===== config.mk =====
export PLATFORM = ihp-sg13g2
export DESIGN_NAME = wishbone_master
export DESIGN_NICKNAME = d
export VERILOG_FILES = /design/src/rtl/wishbone_master.sv
export SDC_FILE = /design/constraint.sdc
export NUM_CORES = 1
export LEC_CHECK = 0
export BUFFER_PORTS_ARGS = -buffer_cell sg13g2_buf_2
export CAP_MARGIN = 20
export CORE_MARGIN = 20
export CORE_UTILIZATION = 50
export DETAILED_ROUTE_END_ITERATION = 8
export PLACE_DENSITY = 0.82
export SLEW_MARGIN = 20
export SYNTH_ARGS = -nofsm -noshare
export SYNTH_HDL_FRONTEND = slang
export SYNTH_SLANG_ARGS = --single-unit

===== constraint.sdc =====
create_clock -name clk_i -period 1.4 [get_ports clk_i]
set_input_delay 0.21 -clock clk_i [delete_from_list [all_inputs] [get_ports clk_i]]
set_output_delay 0.21 -clock clk_i [all_outputs]
set_load 0.02 [all_outputs]

===== src/rtl/wishbone_master.sv =====
// Purpose: Wishbone classic-cycle master that turns one request into an incrementing-address burst with retry, error and timeout handling.
// Latency: wb_stb_o rises the cycle after accept; with a zero-wait slave it runs one beat per cycle, and done_o follows the last ack by one cycle.
// Backpressure: ready_o is high only in IDLE. Slave wait states stall the current beat, and rty drops stb for one cycle before the beat is re-issued.
module wishbone_master #(
    parameter int TAGSIZE     = 2,
    parameter int MAX_BEATS_W = 3,
    parameter int MAX_RETRY   = 3,
    parameter int TIMEOUT     = 255
) (
    input  logic                   clk_i,
    input  logic                   rst_i,
    input  logic                   valid_i,
    output logic                   ready_o,
    input  logic [31:0]            addr_i,
    input  logic                   we_i,
    input  logic [3:0]             sel_i,
    input  logic [MAX_BEATS_W-1:0] len_i,
    input  logic [TAGSIZE-1:0]     tag_i,
    input  logic [31:0]            data_i,
    output logic                   wdata_ack_o,
    output logic [31:0]            data_o,
    output logic                   rvalid_o,
    output logic                   done_o,
    output logic                   err_o,
    input  logic [31:0]            wb_dat_i,
    input  logic [TAGSIZE-1:0]     wb_tgd_i,
    input  logic                   wb_ack_i,
    input  logic                   wb_err_i,
    input  logic                   wb_rty_i,
    output logic [31:0]            wb_dat_o,
    output logic [TAGSIZE-1:0]     wb_tgd_o,
    output logic [31:0]            wb_adr_o,
    output logic [TAGSIZE-1:0]     wb_tga_o,
    output logic [TAGSIZE-1:0]     wb_tgc_o,
    output logic                   wb_cyc_o,
    output logic                   wb_stb_o,
    output logic                   wb_we_o,
    output logic [3:0]             wb_sel_o
);

    localparam int RW = (MAX_RETRY < 1) ? 1 : $clog2(MAX_RETRY + 1);
    localparam int TW = (TIMEOUT < 2) ? 1 : $clog2(TIMEOUT + 1);

    typedef enum logic [1:0] {
        IDLE = 2'd0,
        BUS  = 2'd1,
        WAIT = 2'd2,
        DONE = 2'd3
    } state_t;

    state_t                 r_state;
    state_t                 w_state_nxt;
    logic [31:0]            r_adr;
    logic                   r_we;
    logic [3:0]             r_sel;
    logic [MAX_BEATS_W-1:0] r_len;
    logic [MAX_BEATS_W-1:0] r_beat;
    logic [TAGSIZE-1:0]     r_tag;
    logic [RW-1:0]          r_retry;
    logic [TW-1:0]          r_tmo;
    logic                   r_err;
    logic                   r_rvalid;
    logic [31:0]            r_rdata;

    logic w_accept;
    logic w_beat_ack;
    logic w_retry_inc;
    logic w_tmo_inc;
    logic w_set_err;

    // Response tag and the two ignored address bits have no consumer in this master.
    logic w_unused;
    assign w_unused = ^{wb_tgd_i, addr_i[1:0]};

    // Next-state decode; within BUS the slave responses are ranked err > ack > rty > timeout.
    always_comb begin
        w_state_nxt = r_state;
        w_accept    = 1'b0;
        w_beat_ack  = 1'b0;
        w_retry_inc = 1'b0;
        w_tmo_inc   = 1'b0;
        w_set_err   = 1'b0;
        case (r_state)
            IDLE: begin
                if (valid_i) begin
                    w_accept    = 1'b1;
                    w_state_nxt = BUS;
                end
            end
            BUS: begin
                if (wb_err_i) begin
                    w_set_err   = 1'b1;
                    w_state_nxt = DONE;
                end else if (wb_ack_i) begin
                    w_beat_ack = 1'b1;
                    if (r_beat == r_len) begin
                        w_state_nxt = DONE;
                    end
                end else if (wb_rty_i) begin
                    if (r_retry == RW'(MAX_RETRY)) begin
                        w_set_err   = 1'b1;
                        w_state_nxt = DONE;
                    end else begin
                        w_retry_inc = 1'b1;
                        w_state_nxt = WAIT;
                    end
                end else if (r_tmo == TW'(TIMEOUT - 1)) begin
                    w_set_err   = 1'b1;
                    w_state_nxt = DONE;
                end else begin
                    w_tmo_inc = 1'b1;
                end
            end
            WAIT:    w_state_nxt = BUS;
            DONE:    w_state_nxt = IDLE;
            default: w_state_nxt = IDLE;
        endcase
    end

    // State, request capture, beat/retry/timeout counters and registered read data.
    always_ff @(posedge clk_i) begin
        if (!rst_i) begin
            r_state  <= IDLE;
            r_adr    <= '0;
            r_we     <= 1'b0;
            r_sel    <= '0;
            r_len    <= '0;
            r_beat   <= '0;
            r_tag    <= '0;
            r_retry  <= '0;
            r_tmo    <= '0;
            r_err    <= 1'b0;
            r_rvalid <= 1'b0;
            r_rdata  <= '0;
        end else begin
            r_state  <= w_state_nxt;
            r_rvalid <= 1'b0;
            if (w_accept) begin
                r_adr   <= {addr_i[31:2], 2'b00};
                r_we    <= we_i;
                r_sel   <= sel_i;
                r_len   <= len_i;
                r_tag   <= tag_i;
                r_beat  <= '0;
                r_retry <= '0;
                r_tmo   <= '0;
                r_err   <= 1'b0;
            end
            if (w_beat_ack) begin
                // Address wraps modulo 2^32 by plain overflow.
                r_adr   <= r_adr + 32'd4;
                r_beat  <= r_beat + MAX_BEATS_W'(1);
                r_retry <= '0;
                r_tmo   <= '0;
                if (!r_we) begin
                    r_rvalid <= 1'b1;
                    r_rdata  <= wb_dat_i;
                end
            end
            if (w_retry_inc) begin
                r_retry <= r_retry + RW'(1);
                r_tmo   <= '0;
            end
            if (w_tmo_inc) begin
                r_tmo <= r_tmo + TW'(1);
            end
            if (w_set_err) begin
                r_err <= 1'b1;
            end
        end
    end

    assign ready_o     = (r_state == IDLE);
    assign wb_cyc_o    = (r_state == BUS) || (r_state == WAIT);
    assign wb_stb_o    = (r_state == BUS);
    assign wb_adr_o    = r_adr;
    assign wb_we_o     = r_we;
    assign wb_sel_o    = r_sel;
    assign wb_tga_o    = r_tag;
    assign wb_tgc_o    = r_tag;
    assign wb_tgd_o    = r_tag;
    // Write data passes straight through so the caller can advance it on wdata_ack_o.
    assign wb_dat_o    = (r_state == BUS) ? data_i : 32'd0;
    assign wdata_ack_o = (r_state == BUS) && r_we && wb_ack_i && !wb_err_i;
    assign rvalid_o    = r_rvalid;
    assign data_o      = r_rdata;
    assign done_o      = (r_state == DONE);
    assign err_o       = (r_state == DONE) && r_err;

endmodule


# --- Word-level counts from Yosys, hierarchy flattened ---
# Index checks and enable logic that the tools add are counted.
# W data, S select, Z words.
word_totals:
  elab_cells: 84
  in_bits: 114
  ff_bits: 91
  output_inout_bits: 114
classes:
  n_mux: 44
  n_addsub: 4
  n_bitwise: 1
  eq_ne: 9
  n_reduce_logical: 14
op_table:
  columns: ["operator", "n"]
  rows:
  - ["$mux W32", 3]
  - ["$add A32 B3 Y32 const B", 1]
  - ["$mux W8", 4]
  - ["$mux W1", 25]
  - ["$mux W2", 9]
  - ["$add A8 B1 Y8 const B", 1]
  - ["$eq A8 B8 Y1 const B", 1]
  - ["$pmux W2 S4", 1]
  - ["$eq A2 B2 Y1 const B", 3]
  - ["$mux W3", 2]
  - ["$ne A5 B4 Y1 const B", 1]
  - ["$logic_and A1 B1 Y1", 4]
  - ["$ne A4 B3 Y1 const B", 1]
  - ["$reduce_and A2 Y1", 2]
  - ["$reduce_bool A2 Y1", 2]
  - ["$reduce_bool A4 Y1", 1]
  - ["$add A3 B1 Y3 const B", 1]
  - ["$eq A3 B3 Y1", 1]
  - ["$reduce_and A3 Y1", 1]
  - ["$reduce_bool A3 Y1", 1]
  - ["$add A2 B1 Y2 const B", 1]
  - ["$eq A2 B1 Y1 const B", 1]
  - ["$logic_not A2 Y1", 1]
  - ["$ne A2 B2 Y1 const B", 1]
  - ["other kinds (3)", 3]

# --- Longest topological paths before layout ---
# Gate-level depths: netlist of run 1.
depth:
  depth_word: 8
  depth_mapped: 9
  depth_no_buf: 6

# --- Worst setup path before layout of run 1 ---
# OpenSTA, ideal clock, no wires.
synth_path:
  path_type: "register -> register"
  startpoint: "register r_adr[2] (netlist: wb_adr_o[2])"
  endpoint: "register r_adr[28] (netlist: wb_adr_o[28])"
  path_buffers: 2
  setup_time_ns: 0.126
  required_time_ns: 1.274
  t_arrival_ns: 1.249
  period_less_slack_ns: 1.375
  setup_slack_ns: 0.025
  path_stages_with_launch: 8
  cell_sequence: "dfrbpq_1 > buf_8 > and4_1 > buf_8 > nand4_1 > nor4_1 > mux2_1 > a21oi_1"
synth_between:
  elab_chain_len: 2
synth_rtl:
  columns: ["item", "line_no", "text"]
  rows:
  - ["start, declared", "53", "logic [31:0] r_adr;"]
  - ["start signal, assigned", "139", "r_adr <= {addr_i[31:2], 2'b00};"]
  - ["start signal, assigned", "151", "r_adr <= r_adr + 32'd4;"]
  - ["$add A32 B3 Y32", "151", null]
  - ["$mux W32", "149", "if (w_beat_ack) begin"]
# No other way between the ends.
# A chain may end at the register's enable or synchronous reset.

# --- Worst setup path after layout of run 1 ---
layout_path:
  startpoint: "register r_adr[12] (netlist: wb_adr_o[12])"
  endpoint: "register r_adr[20] (netlist: wb_adr_o[20])"
# The elaborated chain is that of the path after synthesis.

==> results.txt, run 1 <==
----------------------------------------------------
[Clock network]
  Clock H-tree levels ... 4
  Maximum root-to-sink buffer count ... 2
  Total clock sinks ... 89
  CTS tree ... done
  Cell chosen for the clock root ... sg13g2_buf_4
  Clock latency of the later-clocked register in the worst-skew pair ... 0.33 ns
  Clock Pin Slew Worst Setup and Hold Paths ... 0.04 ns
  Number of buffers created by CTS ... 17

[Cells and area]
  Area added between synthesis and finish ... 38.0%
  Antenna Diode Count ... 0
  Most frequent cells in the layout ... sg13g2_buf_2, sg13g2_nand2_1, sg13g2_tiehi
  Share of final-layout standard cells stronger than drive strength 1 ... 28.3%
  Commonest non-fill, non-tap cell in the layout ... sg13g2_buf_2
  Total number of nets in the final design ... 1082
  Non-filler cells in the finished layout ... 973

[Setup path]
  Kind of critical path ... register to register
  WP data arrival ... 1.55 ns
  Launching element type of the critical path ... register
  Highest fanout seen on the critical path ... 5
  Critical path endpoint category ... register
  Worst path required time ... 1.61 ns

[Yosys]
  Distinct cell type count of the synthesized netlist ... 37
  Gate count after technology mapping ... 600
  Post-synthesis instance area ... 9140 um2
  Post-synthesis sequential element count ... 89
  Cell taking the most area after synthesis ... sg13g2_dfrbpq_1
  Most used DFF post-synth ... sg13g2_dfrbpq_1
  Sequential fraction of the synthesis area ... 47.7%
  Yosys warning count ... 1
  Syn Area/Cell ... 15.2 um2
  Cells taking the most area after synthesis ... sg13g2_dfrbpq_1, sg13g2_a21oi_1, sg13g2_nand2_1, sg13g2_o21ai_1, sg13g2_and2_1
  Share of the synthesized area in the top cell type ... 47.7%

[STA]
  Worst Max-Slew Pin Slew ... 0.286 ns
  # setup viols final ... 0
  Final worst-path cycle share ... 95.9%
  Minimum clock period after layout ... 1.34 ns
  Final worst hold slack ... 0.0457 ns
  Max Freq ... 745 MHz
  Total negative setup slack ... 0 ns
  Final number of hold-violating endpoints ... 0
  Number of max-fanout violations in the final report ... 1
  Headroom to the max-slew limit ... 88.6%
  Layout Skew ... 0.00465 ns
  Worst path setup slack after routing ... 0.0580 ns
  Max-slew violation count ... 0

[Route]
  Total routed wirelength ... 24700 um
  Number of violations reported at the end of detailed-routing iteration 0 ... 299
  Per-cell routed wire length ... 25.4 um
  Remaining routing DRC violations ... 0
  Detailed-routing iteration count for the pre-antenna-repair pass ... 5
  Number of vias after detailed routing ... 5474
  Via-per-instance ratio ... 5.63
  Antenna-violating nets left ... 0

[Floorplanning]
  Number of well taps ... 0
  Die Height ... 175 um
  Die area ... 30700 um2
  DIE WIDTH ... 175 um
  Initial cell density of the core ... 51.2%
  Top Ports ... 228
  Core Rows ... 35
  Core box area ... 17800 um2

[Power and ir drop]
  Total chip power ... 6.00 mW
  Leakage Power ... 406 nW
  VDD IR-drop max ... 6.17 mV
  Power density relative to cell area ... 475 nW/um2

[GRT]
  Number of global-route vias before repair ... 5544
  First-pass GRT wire length ... 37400 um
  Antenna violations before repair ... 0
  GRT Total Usage ... 10.6%
  Largest net degree at the start of global routing ... 17
  Overflow left after global routing ... 0

[Placement]
  Number of port buffers ... 221
  Pre-CTS setup slack ... 0.0505 ns
  Dpl hpwl ... 20200 um
  Routability Congestion ... 0.631
  Placed cell count ... 937

[Outcome]
  Status ... finished, violations left
  Failing checks ... fanout limit

[Min path]
  Hold WC Path Type ... input port to register

[Flow run]
  Count of max-cap constraint violations ... 0

----------------------------------------------------
## worst max-delay path, stage by stage, from the launching register on
cell and delay [ns]:
sg13g2_dfrbpq_1 0.22, sg13g2_nand3_1 0.14, sg13g2_buf_2 0.13, sg13g2_nor4_2 0.24, sg13g2_buf_1 0.13, sg13g2_nand3_1 0.13
sg13g2_mux2_1 0.15, sg13g2_a21oi_1 0.07
## routing by layer
metal | GRT usage [%] | part of all wire [%] | wire length, um
Metal2 | 25.5 | 48 | 11900
Metal3 | 17.4 | 47 | 11700
Metal4 | 0.280 | 4.4 | 1100
Metal5 | 0 | 0 | 0
## area by class of cell
class,count,area [um2]
inverters,13,76.2
fillers,859,5230
repair buffers,318,2890
clock buffers,17,392
multi-input cells,438,4200
flip-flops and latches,89,4370
tie cells,91,660
clock inverters,7,38.1
## power breakdown
part	switching (mW)	internal, mW
combinational	0.464	0.348
clock	0.663	0.876
sequential	0.0652	3.58
total	1.19	4.80
## synth_stat cells, types with 5 or more instances
| cell type | number |
|---|---|
| sg13g2_inv_1 | 12 |
| sg13g2_dfrbpq_1 | 89 |
| sg13g2_nor3_1 | 15 |
| sg13g2_nor4_1 | 9 |
| sg13g2_nand2_1 | 96 |
| sg13g2_nand3_1 | 26 |
| sg13g2_a221oi_1 | 12 |
| sg13g2_a22oi_1 | 14 |
| sg13g2_mux2_1 | 9 |
| sg13g2_xnor2_1 | 5 |
| sg13g2_o21ai_1 | 49 |
| sg13g2_nand2b_1 | 8 |
| sg13g2_a21oi_1 | 81 |
| sg13g2_nand4_1 | 16 |
| sg13g2_nor2_1 | 21 |
| sg13g2_and2_1 | 43 |
| sg13g2_buf_8 | 5 |
| sg13g2_buf_1 | 44 |
| sg13g2_buf_2 | 8 |
| sg13g2_or4_1 | 6 |
## cells by family (layout without fill, tap and decap cells)
family / count (synthesis) / count (layout) / share of synthesized area, %
compound gates: 161 / 161 / 17.2
xor+xnor: 7 / 7 / 1.11
buf+inv: 71 / 355 / 6.53
flops: 89 / 89 / 47.7
mux: 9 / 9 / 1.79
other cells: 2 / 91 / 0.159
simple gates: 261 / 261 / 25.5
## path summary, 6_finish.rpt
path | from | endpoint | slack, ns | depth (start not counted)
max reg2reg | wb_adr_o[12] | wb_adr_o[20] | 0.06 | 7
min | wb_dat_i[11] | data_o[11] | 0.05 | 3
min reg2reg | r_err | r_err | 0.30 | 2
max | wb_adr_o[12] | wb_adr_o[20] | 0.06 | 7
## state kept, by name, summed over array words and instances, names as in the netlist
name,count
data_o,32
r_beat,3
r_err,1
r_len,3
r_retry,2
r_state,2
r_tmo,8
rvalid_o,1
wb_adr_o,30
wb_sel_o,4
wb_tga_o,2
wb_we_o,1
## metrics by stage
stage	util, %	cell area [um2]
3_5_place_dp	67.1	12000
2_1_floorplan	-	9790
5_1_grt	70.7	12600
6_report	70.7	12600
3_3_place_gp	67.1	12000
4_1_cts	70.0	12500
## timing repair
action,4_1_cts,5_1_grt
pin swaps,0,6
setup buffers,1,12
setup endpoints to repair,30,37
gates resized for setup,12,13
hold buffers,0,0
No activity file was read; power rests on OpenSTA's default activity.
==> run 2, diff against run 1 <==
--- a/config.mk
+++ b/config.mk
@@ -8,9 +8,9 @@
 export BUFFER_PORTS_ARGS = -buffer_cell sg13g2_buf_2
 export CAP_MARGIN = 20
 export CORE_MARGIN = 20
-export CORE_UTILIZATION = 50
+export CORE_UTILIZATION = 54
 export DETAILED_ROUTE_END_ITERATION = 8
-export PLACE_DENSITY = 0.82
+export PLACE_DENSITY = 0.88
 export SLEW_MARGIN = 20
 export SYNTH_ARGS = -nofsm -noshare
 export SYNTH_HDL_FRONTEND = slang
==> constraint.sdc (replaced) <==
create_clock -name clk_i -period 1.7 [get_ports clk_i]
set_input_delay 0.255 -clock clk_i [delete_from_list [all_inputs] [get_ports clk_i]]
set_output_delay 0.255 -clock clk_i [all_outputs]
set_load 0.02 [all_outputs]
==> run 2 against run 1 <==
The run still ends with fanout limit unresolved. Count of clock-buffer cells in the layout unchanged. Final area down 3.5%. Non-clock buffer count down 33.
==> results.txt, run 2 (same netlist as run 1, synthesis figures left out) <==
----------------------------------------------------
[Outcome]
  Status ... finished, violations left
  Failing checks ... fanout limit

[Clock network]
  Clock H-tree levels ... 4 (unchanged)
  Total of hold buffers inserted after clock tree synthesis ... 0 (unchanged)
  Cell chosen for the clock root ... sg13g2_buf_4
  CTS tree ... done
  Clock latency of the later-clocked register in the worst-skew pair ... 0.33 ns (about the same)
  Total clock sinks ... 89 (unchanged)
  Maximum root-to-sink buffer count ... 2 (unchanged)
  Number of buffers created by CTS ... 17 (unchanged)
  Clock Pin Slew Worst Setup and Hold Paths ... 0.04 ns (about the same)

[Cells and area]
  Commonest non-fill, non-tap cell in the layout ... sg13g2_buf_2
  Most frequent cells in the layout ... sg13g2_buf_2, sg13g2_nand2_1, sg13g2_dfrbpq_1, sg13g2_tiehi, sg13g2_a21oi_1
  FF+latch area ... 4360 um2 (-0.12%)
  Area added between synthesis and finish ... 33.3%
  Total number of nets in the final design ... 1049 (-3.0%)
  Share of final-layout standard cells stronger than drive strength 1 ... 26.9% (-1.3 points)
  # fillers ... 723 (-16%)
  Area of the multi-input gates ... 4170 um2 (-0.65%)
  Antenna Diode Count ... 0 (unchanged)
  Final cell area excluding filler cells ... 12200 um2 (-3.5%)
  Number of flip-flops in the largest register ... 32 (unchanged)

[Placement]
  Number of port buffers ... 221 (unchanged)
  Dpl hpwl ... 19900 um (-1.5%)
  Area after detailed placement ... 11700 um2 (-2.1%)
  Pre-CTS setup slack ... 0.234 ns (+0.183 ns)
  Routability Congestion ... 0.616 (-2.4%)

[Min path]
  Launch instance of the worst min-delay path ... wb_dat_i[28]
  Worst hold path stage count ... 3 (unchanged)
  Hold WC Path Type ... input port to register
  Hold-critical path endpoint ... data_o[28]

[Route]
  Total routed wirelength ... 24500 um (-0.74%)
  Number of vias after detailed routing ... 5445 (-0.53%)
  Antenna-violating nets left ... 0 (unchanged)
  Via-per-instance ratio ... 5.79 (+3.0%)
  Detailed-routing iteration count for the pre-antenna-repair pass ... 5 (unchanged)
  Per-cell routed wire length ... 26.1 um (+2.7%)
  Remaining routing DRC violations ... 0 (unchanged)
  Number of violations reported at the end of detailed-routing iteration 0 ... 348 (+16%)

[STA]
  Headroom to the max-slew limit ... 84.1% (-4.5 points)
  Number of max-fanout violations in the final report ... 1 (unchanged)
  Max-slew violation count ... 0 (unchanged)
  Total negative setup slack ... 0 ns (unchanged)
  Minimum clock period after layout ... 1.59 ns
  Worst path setup slack after routing ... 0.111 ns (+0.0531 ns)
  Final number of hold-violating endpoints ... 0 (unchanged)
  Max Freq ... 629 MHz
  Worst Max-Slew Pin Slew ... 0.398 ns (+0.112 ns)
  # setup viols final ... 0 (unchanged)
  RSZ-0062 raised after global routing ... no
  Final worst-path cycle share ... 93.5%
  Layout Skew ... 0.00621 ns (+0.00156 ns)

[GRT]
  Largest net degree at the start of global routing ... 17 (unchanged)
  First-pass GRT wire length ... 36500 um (-2.3%)
  Number of global-route vias before repair ... 5294 (-4.5%)
  GRT Total Usage ... 11.0% (+0.49 points)
  Antenna violations before repair ... 0 (unchanged)
  Overflow left after global routing ... 0 (unchanged)

[Power and ir drop]
  Net Sw Power ... 0.963 mW (-19%)
  Share of total power in the clock network ... 25.7% (about the same)
  Sw Share ... 19.7% (-0.16 points)
  VDD IR-drop max ... 12.2 mV (+98%)
  Sequential group share of total power ... 61.6% (+0.8 points)
  Internal power summed over all cells ... 3.92 mW (-18%)
  Leakage Power ... 325 nW (-20%)
  Power density relative to cell area ... 401 nW/um2 (-16%)
  Combinational cell fraction of total power ... 12.7% (-0.8 points)

[Setup path]
  Worst-path cell chain ... nand2b_2 > inv_2 > buf_4 > buf_2 > buf_4 > and2_1 > buf_2
  Kind of critical path ... register to primary output
  Critical path's top delay family ... buffers and inverters
  Library cell contributing the largest single delay on the critical path ... sg13g2_dfrbpq_1
  Endpoint of the most critical register-to-register path ... wb_adr_o[29]
  R2R cell count ... 5 (-2)
  Crit path buf inv count ... 5 (+3)
  Critical path endpoint category ... primary output
  Highest fanout seen on the critical path ... 8 (+3)
  Setup slack, reg-to-reg ... 0.22 ns (+0.16 ns)
  Worst path max stage delay ... 0.22 ns (-0.02 ns)
  WP data arrival ... 1.33 ns (-0.22 ns)
  Worst path required time ... 1.44 ns (-0.17 ns)
  Launching element type of the critical path ... register
  Reg-to-reg critical path startpoint ... wb_adr_o[2]

[Floorplanning]
  Die area ... 28900 um2 (-5.7%)
  DIE WIDTH ... 170 um (-2.9%)
  Core Rows ... 33 (-5.7%)
  Number of well taps ... 0 (unchanged)
  Die Height ... 170 um (-2.9%)
  Core box area ... 16200 um2 (-9.4%)
  Initial cell density of the core ... 56.6% (+5.3 points)
  Top Ports ... 228 (unchanged)

[Flow run]
  Count of max-cap constraint violations ... 0 (unchanged)

----------------------------------------------------
==> run 2: cell count changes in the layout (fill, tap and decap cells not counted), moves of 2 or more <==
cell and delta:
sg13g2_nor4_1 +2, sg13g2_dfrbpq_1 +3, sg13g2_dfrbpq_2 -3, sg13g2_nor4_2 -2
sg13g2_buf_4 -3, sg13g2_buf_8 -8, sg13g2_buf_2 -4, sg13g2_buf_1 -18
==> run 2: worst register-to-register path, stage delays in order, from the launching register on <==
cell and delay, ns:
sg13g2_dfrbpq_1 0.26, sg13g2_and4_1 0.24, sg13g2_nand4_1 0.31, sg13g2_nor4_1 0.24, sg13g2_mux2_1 0.21, sg13g2_a21oi_1 0.09
==> run 2: metrics by stage <==
stage / hold slack [ns] / power (mW) / std cells / utilization (%)
detailed placement: 0.287 / 3.64 / 913 / 72.5
CTS: 0.0740 / 4.89 / 937 / 75.2
global route: 0.0612 / 5.04 / 940 / 75.4
global placement: 0.284 / 3.61 / 913 / 72.5
finish: 0.0900 / 4.88 / 940 / 75.4
floorplan: 0.266 / 3.36 / 689 / -
==> run 2: power by group through the flow <==
stage / combinational [mW] / clock [mW] / sequential, mW
after floorplan: 0.306 / 0 / 3.06
after global placement: 0.583 / 0 / 3.03
after detailed placement: 0.601 / 0 / 3.04
after CTS: 0.607 / 1.28 / 3.01
after global routing: 0.671 / 1.35 / 3.01
final: 0.618 / 1.26 / 3.01
==> run 2: final cells by class <==
class	count	area share (%)
clock inverters	7	0.313
inverters	13	0.596
flip-flops and latches	89	35.8
clock buffers	17	3.22
repair buffers	285	20.4
multi-input cells	438	34.2
tie cells	91	5.42
==> run 2: layer usage <==
metal   up-vias  routed length [um]  GRT usage [%]
Metal4        8                1280          0.556
Metal3      217               11000           17.0
Metal1     2751                   -              -
Metal2     2469               12200           28.0
Metal5        -                  36              0
==> run 2: worst max-delay path by stage <==
stage / start / endpoint / cells after the start
global route: r_state[1] / wb_dat_o[24] / 7
finish: r_state[1] / wb_dat_o[21] / 7
global placement: r_state[1] / wb_dat_o[12] / 7
detailed placement: wb_ack_i / data_o[10] / 8
CTS: r_state[1] / wb_dat_o[21] / 7
floorplan: wb_adr_o[2] / wb_adr_o[28] / 7
==> run 2: repair_timing <==
| action | in CTS | in global routing |
|---|---|---|
| setup endpoints to repair | 8 | 8 |
| pin swaps | 0 | 0 |
| setup buffers | 0 | 3 |
| cloned | 0 | 0 |
| gates resized for setup | 3 | 2 |
| hold endpoints to repair | 0 | 0 |
==> run 3, diff against run 2 <==
--- a/config.mk
+++ b/config.mk
@@ -8,10 +8,9 @@
 export BUFFER_PORTS_ARGS = -buffer_cell sg13g2_buf_2
 export CAP_MARGIN = 20
 export CORE_MARGIN = 20
-export CORE_UTILIZATION = 54
+export CORE_UTILIZATION = 45
 export DETAILED_ROUTE_END_ITERATION = 8
-export PLACE_DENSITY = 0.88
-export SLEW_MARGIN = 20
+export PLACE_DENSITY = 0.78
 export SYNTH_ARGS = -nofsm -noshare
 export SYNTH_HDL_FRONTEND = slang
 export SYNTH_SLANG_ARGS = --single-unit
==> constraint.sdc (replaced) <==
create_clock -name clk_i -period 1.44 [get_ports clk_i]
set_input_delay 0.216 -clock clk_i [delete_from_list [all_inputs] [get_ports clk_i]]
set_output_delay 0.216 -clock clk_i [all_outputs]
set_load 0.02 [all_outputs]
==> run 3 against run 2 <==
The flow still finishes with violations (fanout limit). Critical path depth stayed put. Final area is 5.6% higher. Setup slack worse by 0.050 ns. Largest cell class unchanged. Highest routed layer is now Metal4. Via count is 4.6% lower. Non-clock buffer count is 21 higher. Clock skew is 0.0021 ns lower. Sequential share of layout area is 1.9 points lower. Register-to-register slack worse by 0.14 ns.
==> results.txt, run 3 (same netlist as run 1, synthesis figures left out) <==
----------------------------------------------------
[Clock network]
  Cell chosen for the clock root ... sg13g2_buf_8
  Clock H-tree levels ... 4 (unchanged)
  Clock Pin Slew Worst Setup and Hold Paths ... 0.03 ns (about the same)
  Maximum root-to-sink buffer count ... 2 (unchanged)
  Clock latency of the later-clocked register in the worst-skew pair ... 0.29 ns (-0.04 ns)
  Total clock sinks ... 89 (unchanged)
  Number of buffers created by CTS ... 17 (unchanged)
  CTS tree ... done
  Total of hold buffers inserted after clock tree synthesis ... 0 (unchanged)

[Cells and area]
  Area added between synthesis and finish ... 40.7%
  Share of final-layout standard cells stronger than drive strength 1 ... 28.1% (+1.2 points)
  Finished Core Util ... 64.7% (-11 points)
  Number of flip-flops in the largest register ... 32 (unchanged)
  # fillers ... 1042 (+44%)
  Area of the multi-input gates ... 4190 um2 (+0.39%)
  Final cell area excluding filler cells ... 12900 um2 (+5.6%)
  Most frequent cells in the layout ... sg13g2_buf_2, sg13g2_nand2_1, sg13g2_tiehi
  FF+latch area ... 4360 um2 (about the same)
  Commonest non-fill, non-tap cell in the layout ... sg13g2_buf_2
  Total number of nets in the final design ... 1070 (+2.0%)
  Antenna Diode Count ... 0 (unchanged)

[STA]
  Headroom to the max-slew limit ... 85.4% (+1.3 points)
  Final worst-path cycle share ... 95.7%
  Layout Skew ... 0.00411 ns (-0.00210 ns)
  RSZ-0062 raised after global routing ... yes
  Max-slew violation count ... 0 (unchanged)
  Number of max-fanout violations in the final report ... 1 (unchanged)
  # setup viols final ... 0 (unchanged)
  Max Freq ... 725 MHz
  Final number of hold-violating endpoints ... 0 (unchanged)
  Worst Max-Slew Pin Slew ... 0.366 ns (-0.0322 ns)
  Minimum clock period after layout ... 1.38 ns

[Setup path]
  Launching element type of the critical path ... register
  Worst path required time ... 1.22 ns (-0.22 ns)
  Setup slack, reg-to-reg ... 0.08 ns (-0.14 ns)
  Worst path max stage delay ... 0.20 ns (-0.02 ns)
  Endpoint of the most critical register-to-register path ... wb_adr_o[29]
  Most common cell on crit path ... sg13g2_buf_2
  Critical path endpoint category ... primary output
  Worst-path cell chain ... nand2b_2 > inv_4 > buf_8 > buf_4 > buf_2 > and2_1 > buf_2
  Reg-to-reg critical path startpoint ... wb_adr_o[4]
  WP data arrival ... 1.16 ns (-0.17 ns)
  Highest fanout seen on the critical path ... 7 (-1)
  Kind of critical path ... register to primary output
  Library cell contributing the largest single delay on the critical path ... sg13g2_dfrbpq_2
  R2R cell count ... 6 (+1)

[GRT]
  GRT busiest layer ... Metal2
  Global-route Metal2 utilization ... 21.5% (-6.5 points)
  GRT Total Usage ... 9.38% (-1.7 points)
  Metal3 capacity usage during global routing ... 16.5% (-0.52 points)
  Largest net degree at the start of global routing ... 17 (unchanged)
  Number of global-route vias before repair ... 5297 (+0.057%)
  Overflow left after global routing ... 0 (unchanged)
  First-pass GRT wire length ... 35900 um (-1.6%)
  GR Util Metal4 ... 0.0405% (-0.52 points)
  Antenna violations before repair ... 0 (unchanged)

[Floorplanning]
  Core box area ... 19900 um2 (+23%)
  Number of well taps ... 0 (unchanged)
  Top Ports ... 228 (unchanged)
  Initial cell density of the core ... 46.0% (-11 points)
  Die Height ... 183 um (+7.3%)
  Die area ... 33300 um2 (+15%)
  Core Rows ... 37 (+12%)
  DIE WIDTH ... 183 um (+7.3%)

[Min path]
  Launch instance of the worst min-delay path ... addr_i[20]
  Worst hold path stage count ... 3 (unchanged)
  Hold WC Path Type ... input port to register
  Hold-critical path endpoint ... wb_adr_o[20]

[Placement]
  Dpl hpwl ... 19500 um (-2.3%)
  Routability Congestion ... 0.623 (+1.2%)
  Area after detailed placement ... 11900 um2 (+1.6%)
  Number of port buffers ... 221 (unchanged)

[Power and ir drop]
  Power density relative to cell area ... 526 nW/um2 (+31%)
  VDD IR-drop max ... 14.5 mV (+19%)
  Leakage Power ... 517 nW (+59%)

[Route]
  Total routed wirelength ... 23800 um (-2.7%)
  Detailed-routing iteration count for the pre-antenna-repair pass ... 4 (-1)
  Metal2 WL ... 11300 um (-7.2%)
  Metal3 wire len ... 11800 um (+7.6%)
  Per-cell routed wire length ... 24.8 um (-4.8%)
  Antenna-violating nets left ... 0 (unchanged)
  Number of violations reported at the end of detailed-routing iteration 0 ... 254 (-27%)
  Via-per-instance ratio ... 5.41 (-6.7%)
  Detail Route Metal4 WL ... 691 um (-46%)
  Remaining routing DRC violations ... 0 (unchanged)
  Number of vias after detailed routing ... 5196 (-4.6%)

[Outcome]
  Failing checks ... fanout limit
  Status ... finished, violations left

[Flow run]
  Count of max-cap constraint violations ... 0 (unchanged)

----------------------------------------------------
## run 3: changes by cell type in the layout (fill, tap and decap cells not counted), sizes merged
cell	previous run	this run
buf	302	323
## run 3: per-stage QoR
| stage | total power [mW] | hold WS, ns | worst slack, ns | TNS (ns) | std cells |
|---|---|---|---|---|---|
| after detailed placement | 4.32 | 0.292 | -0.00284 | -0.00284 | 930 |
| final | 6.77 | 0.0917 | 0.0614 | 0 | 961 |
| after global placement | 4.31 | 0.283 | 0.0173 | 0 | 930 |
| after floorplan | 3.97 | 0.266 | 0.0650 | 0 | 689 |
| after CTS | 6.80 | 0.0651 | -0.0106 | -0.0811 | 954 |
| after global routing | 6.99 | 0.0697 | -0.0123 | -0.0674 | 961 |
## run 3: worst max path at each step
stage / depth (start not counted) / slack, ns / start / to
2_1_floorplan: 7 / 0.06 / wb_adr_o[2] / wb_adr_o[28]
3_3_place_gp: 7 / 0.02 / wb_ack_i / data_o[30]
3_5_place_dp: 7 / -0.003 / wb_ack_i / data_o[2]
4_1_cts: 7 / -0.01 / r_state[1] / wb_dat_o[29]
5_1_grt: 7 / -0.01 / r_state[1] / wb_dat_o[13]
6_report: 7 / 0.06 / r_state[1] / wb_dat_o[20]
## run 3: per-layer routing
layer / up-vias / share of wire, %
Metal1: 2796 / -
Metal2: 2294 / 47
Metal3: 106 / 50
Metal4: 0 / 2.9
Metal5: - / 0
## run 3: timing repair
action,CTS,global route
endpoints found under the setup margin,21,51
resized for setup,8,13
setup buffers,0,7
pin swaps,0,4
cloned,0,0
## run 3: critical path, delay by kind of cell, from the launching register on
family / cells / cell delay, ns
buf+inv: 5 / 0.41
simple gates: 2 / 0.25
flops: 1 / 0.20
## run 3: report_power, final
part,switching [mW],total [mW],internal (mW)
clock,0.771,2.45,1.67
sequential,0.0637,3.55,3.48
combinational,0.442,0.774,0.332
total,1.28,6.77,5.49
## run 3: layout make-up
class | count | share of cell area, %
sequential | 89 | 33.9
multi-input combinational | 438 | 32.6
timing repair buffer | 306 | 21.7
clock buffer | 17 | 5.83
tie | 91 | 5.13
inverter | 13 | 0.592
clock inverter | 7 | 0.296
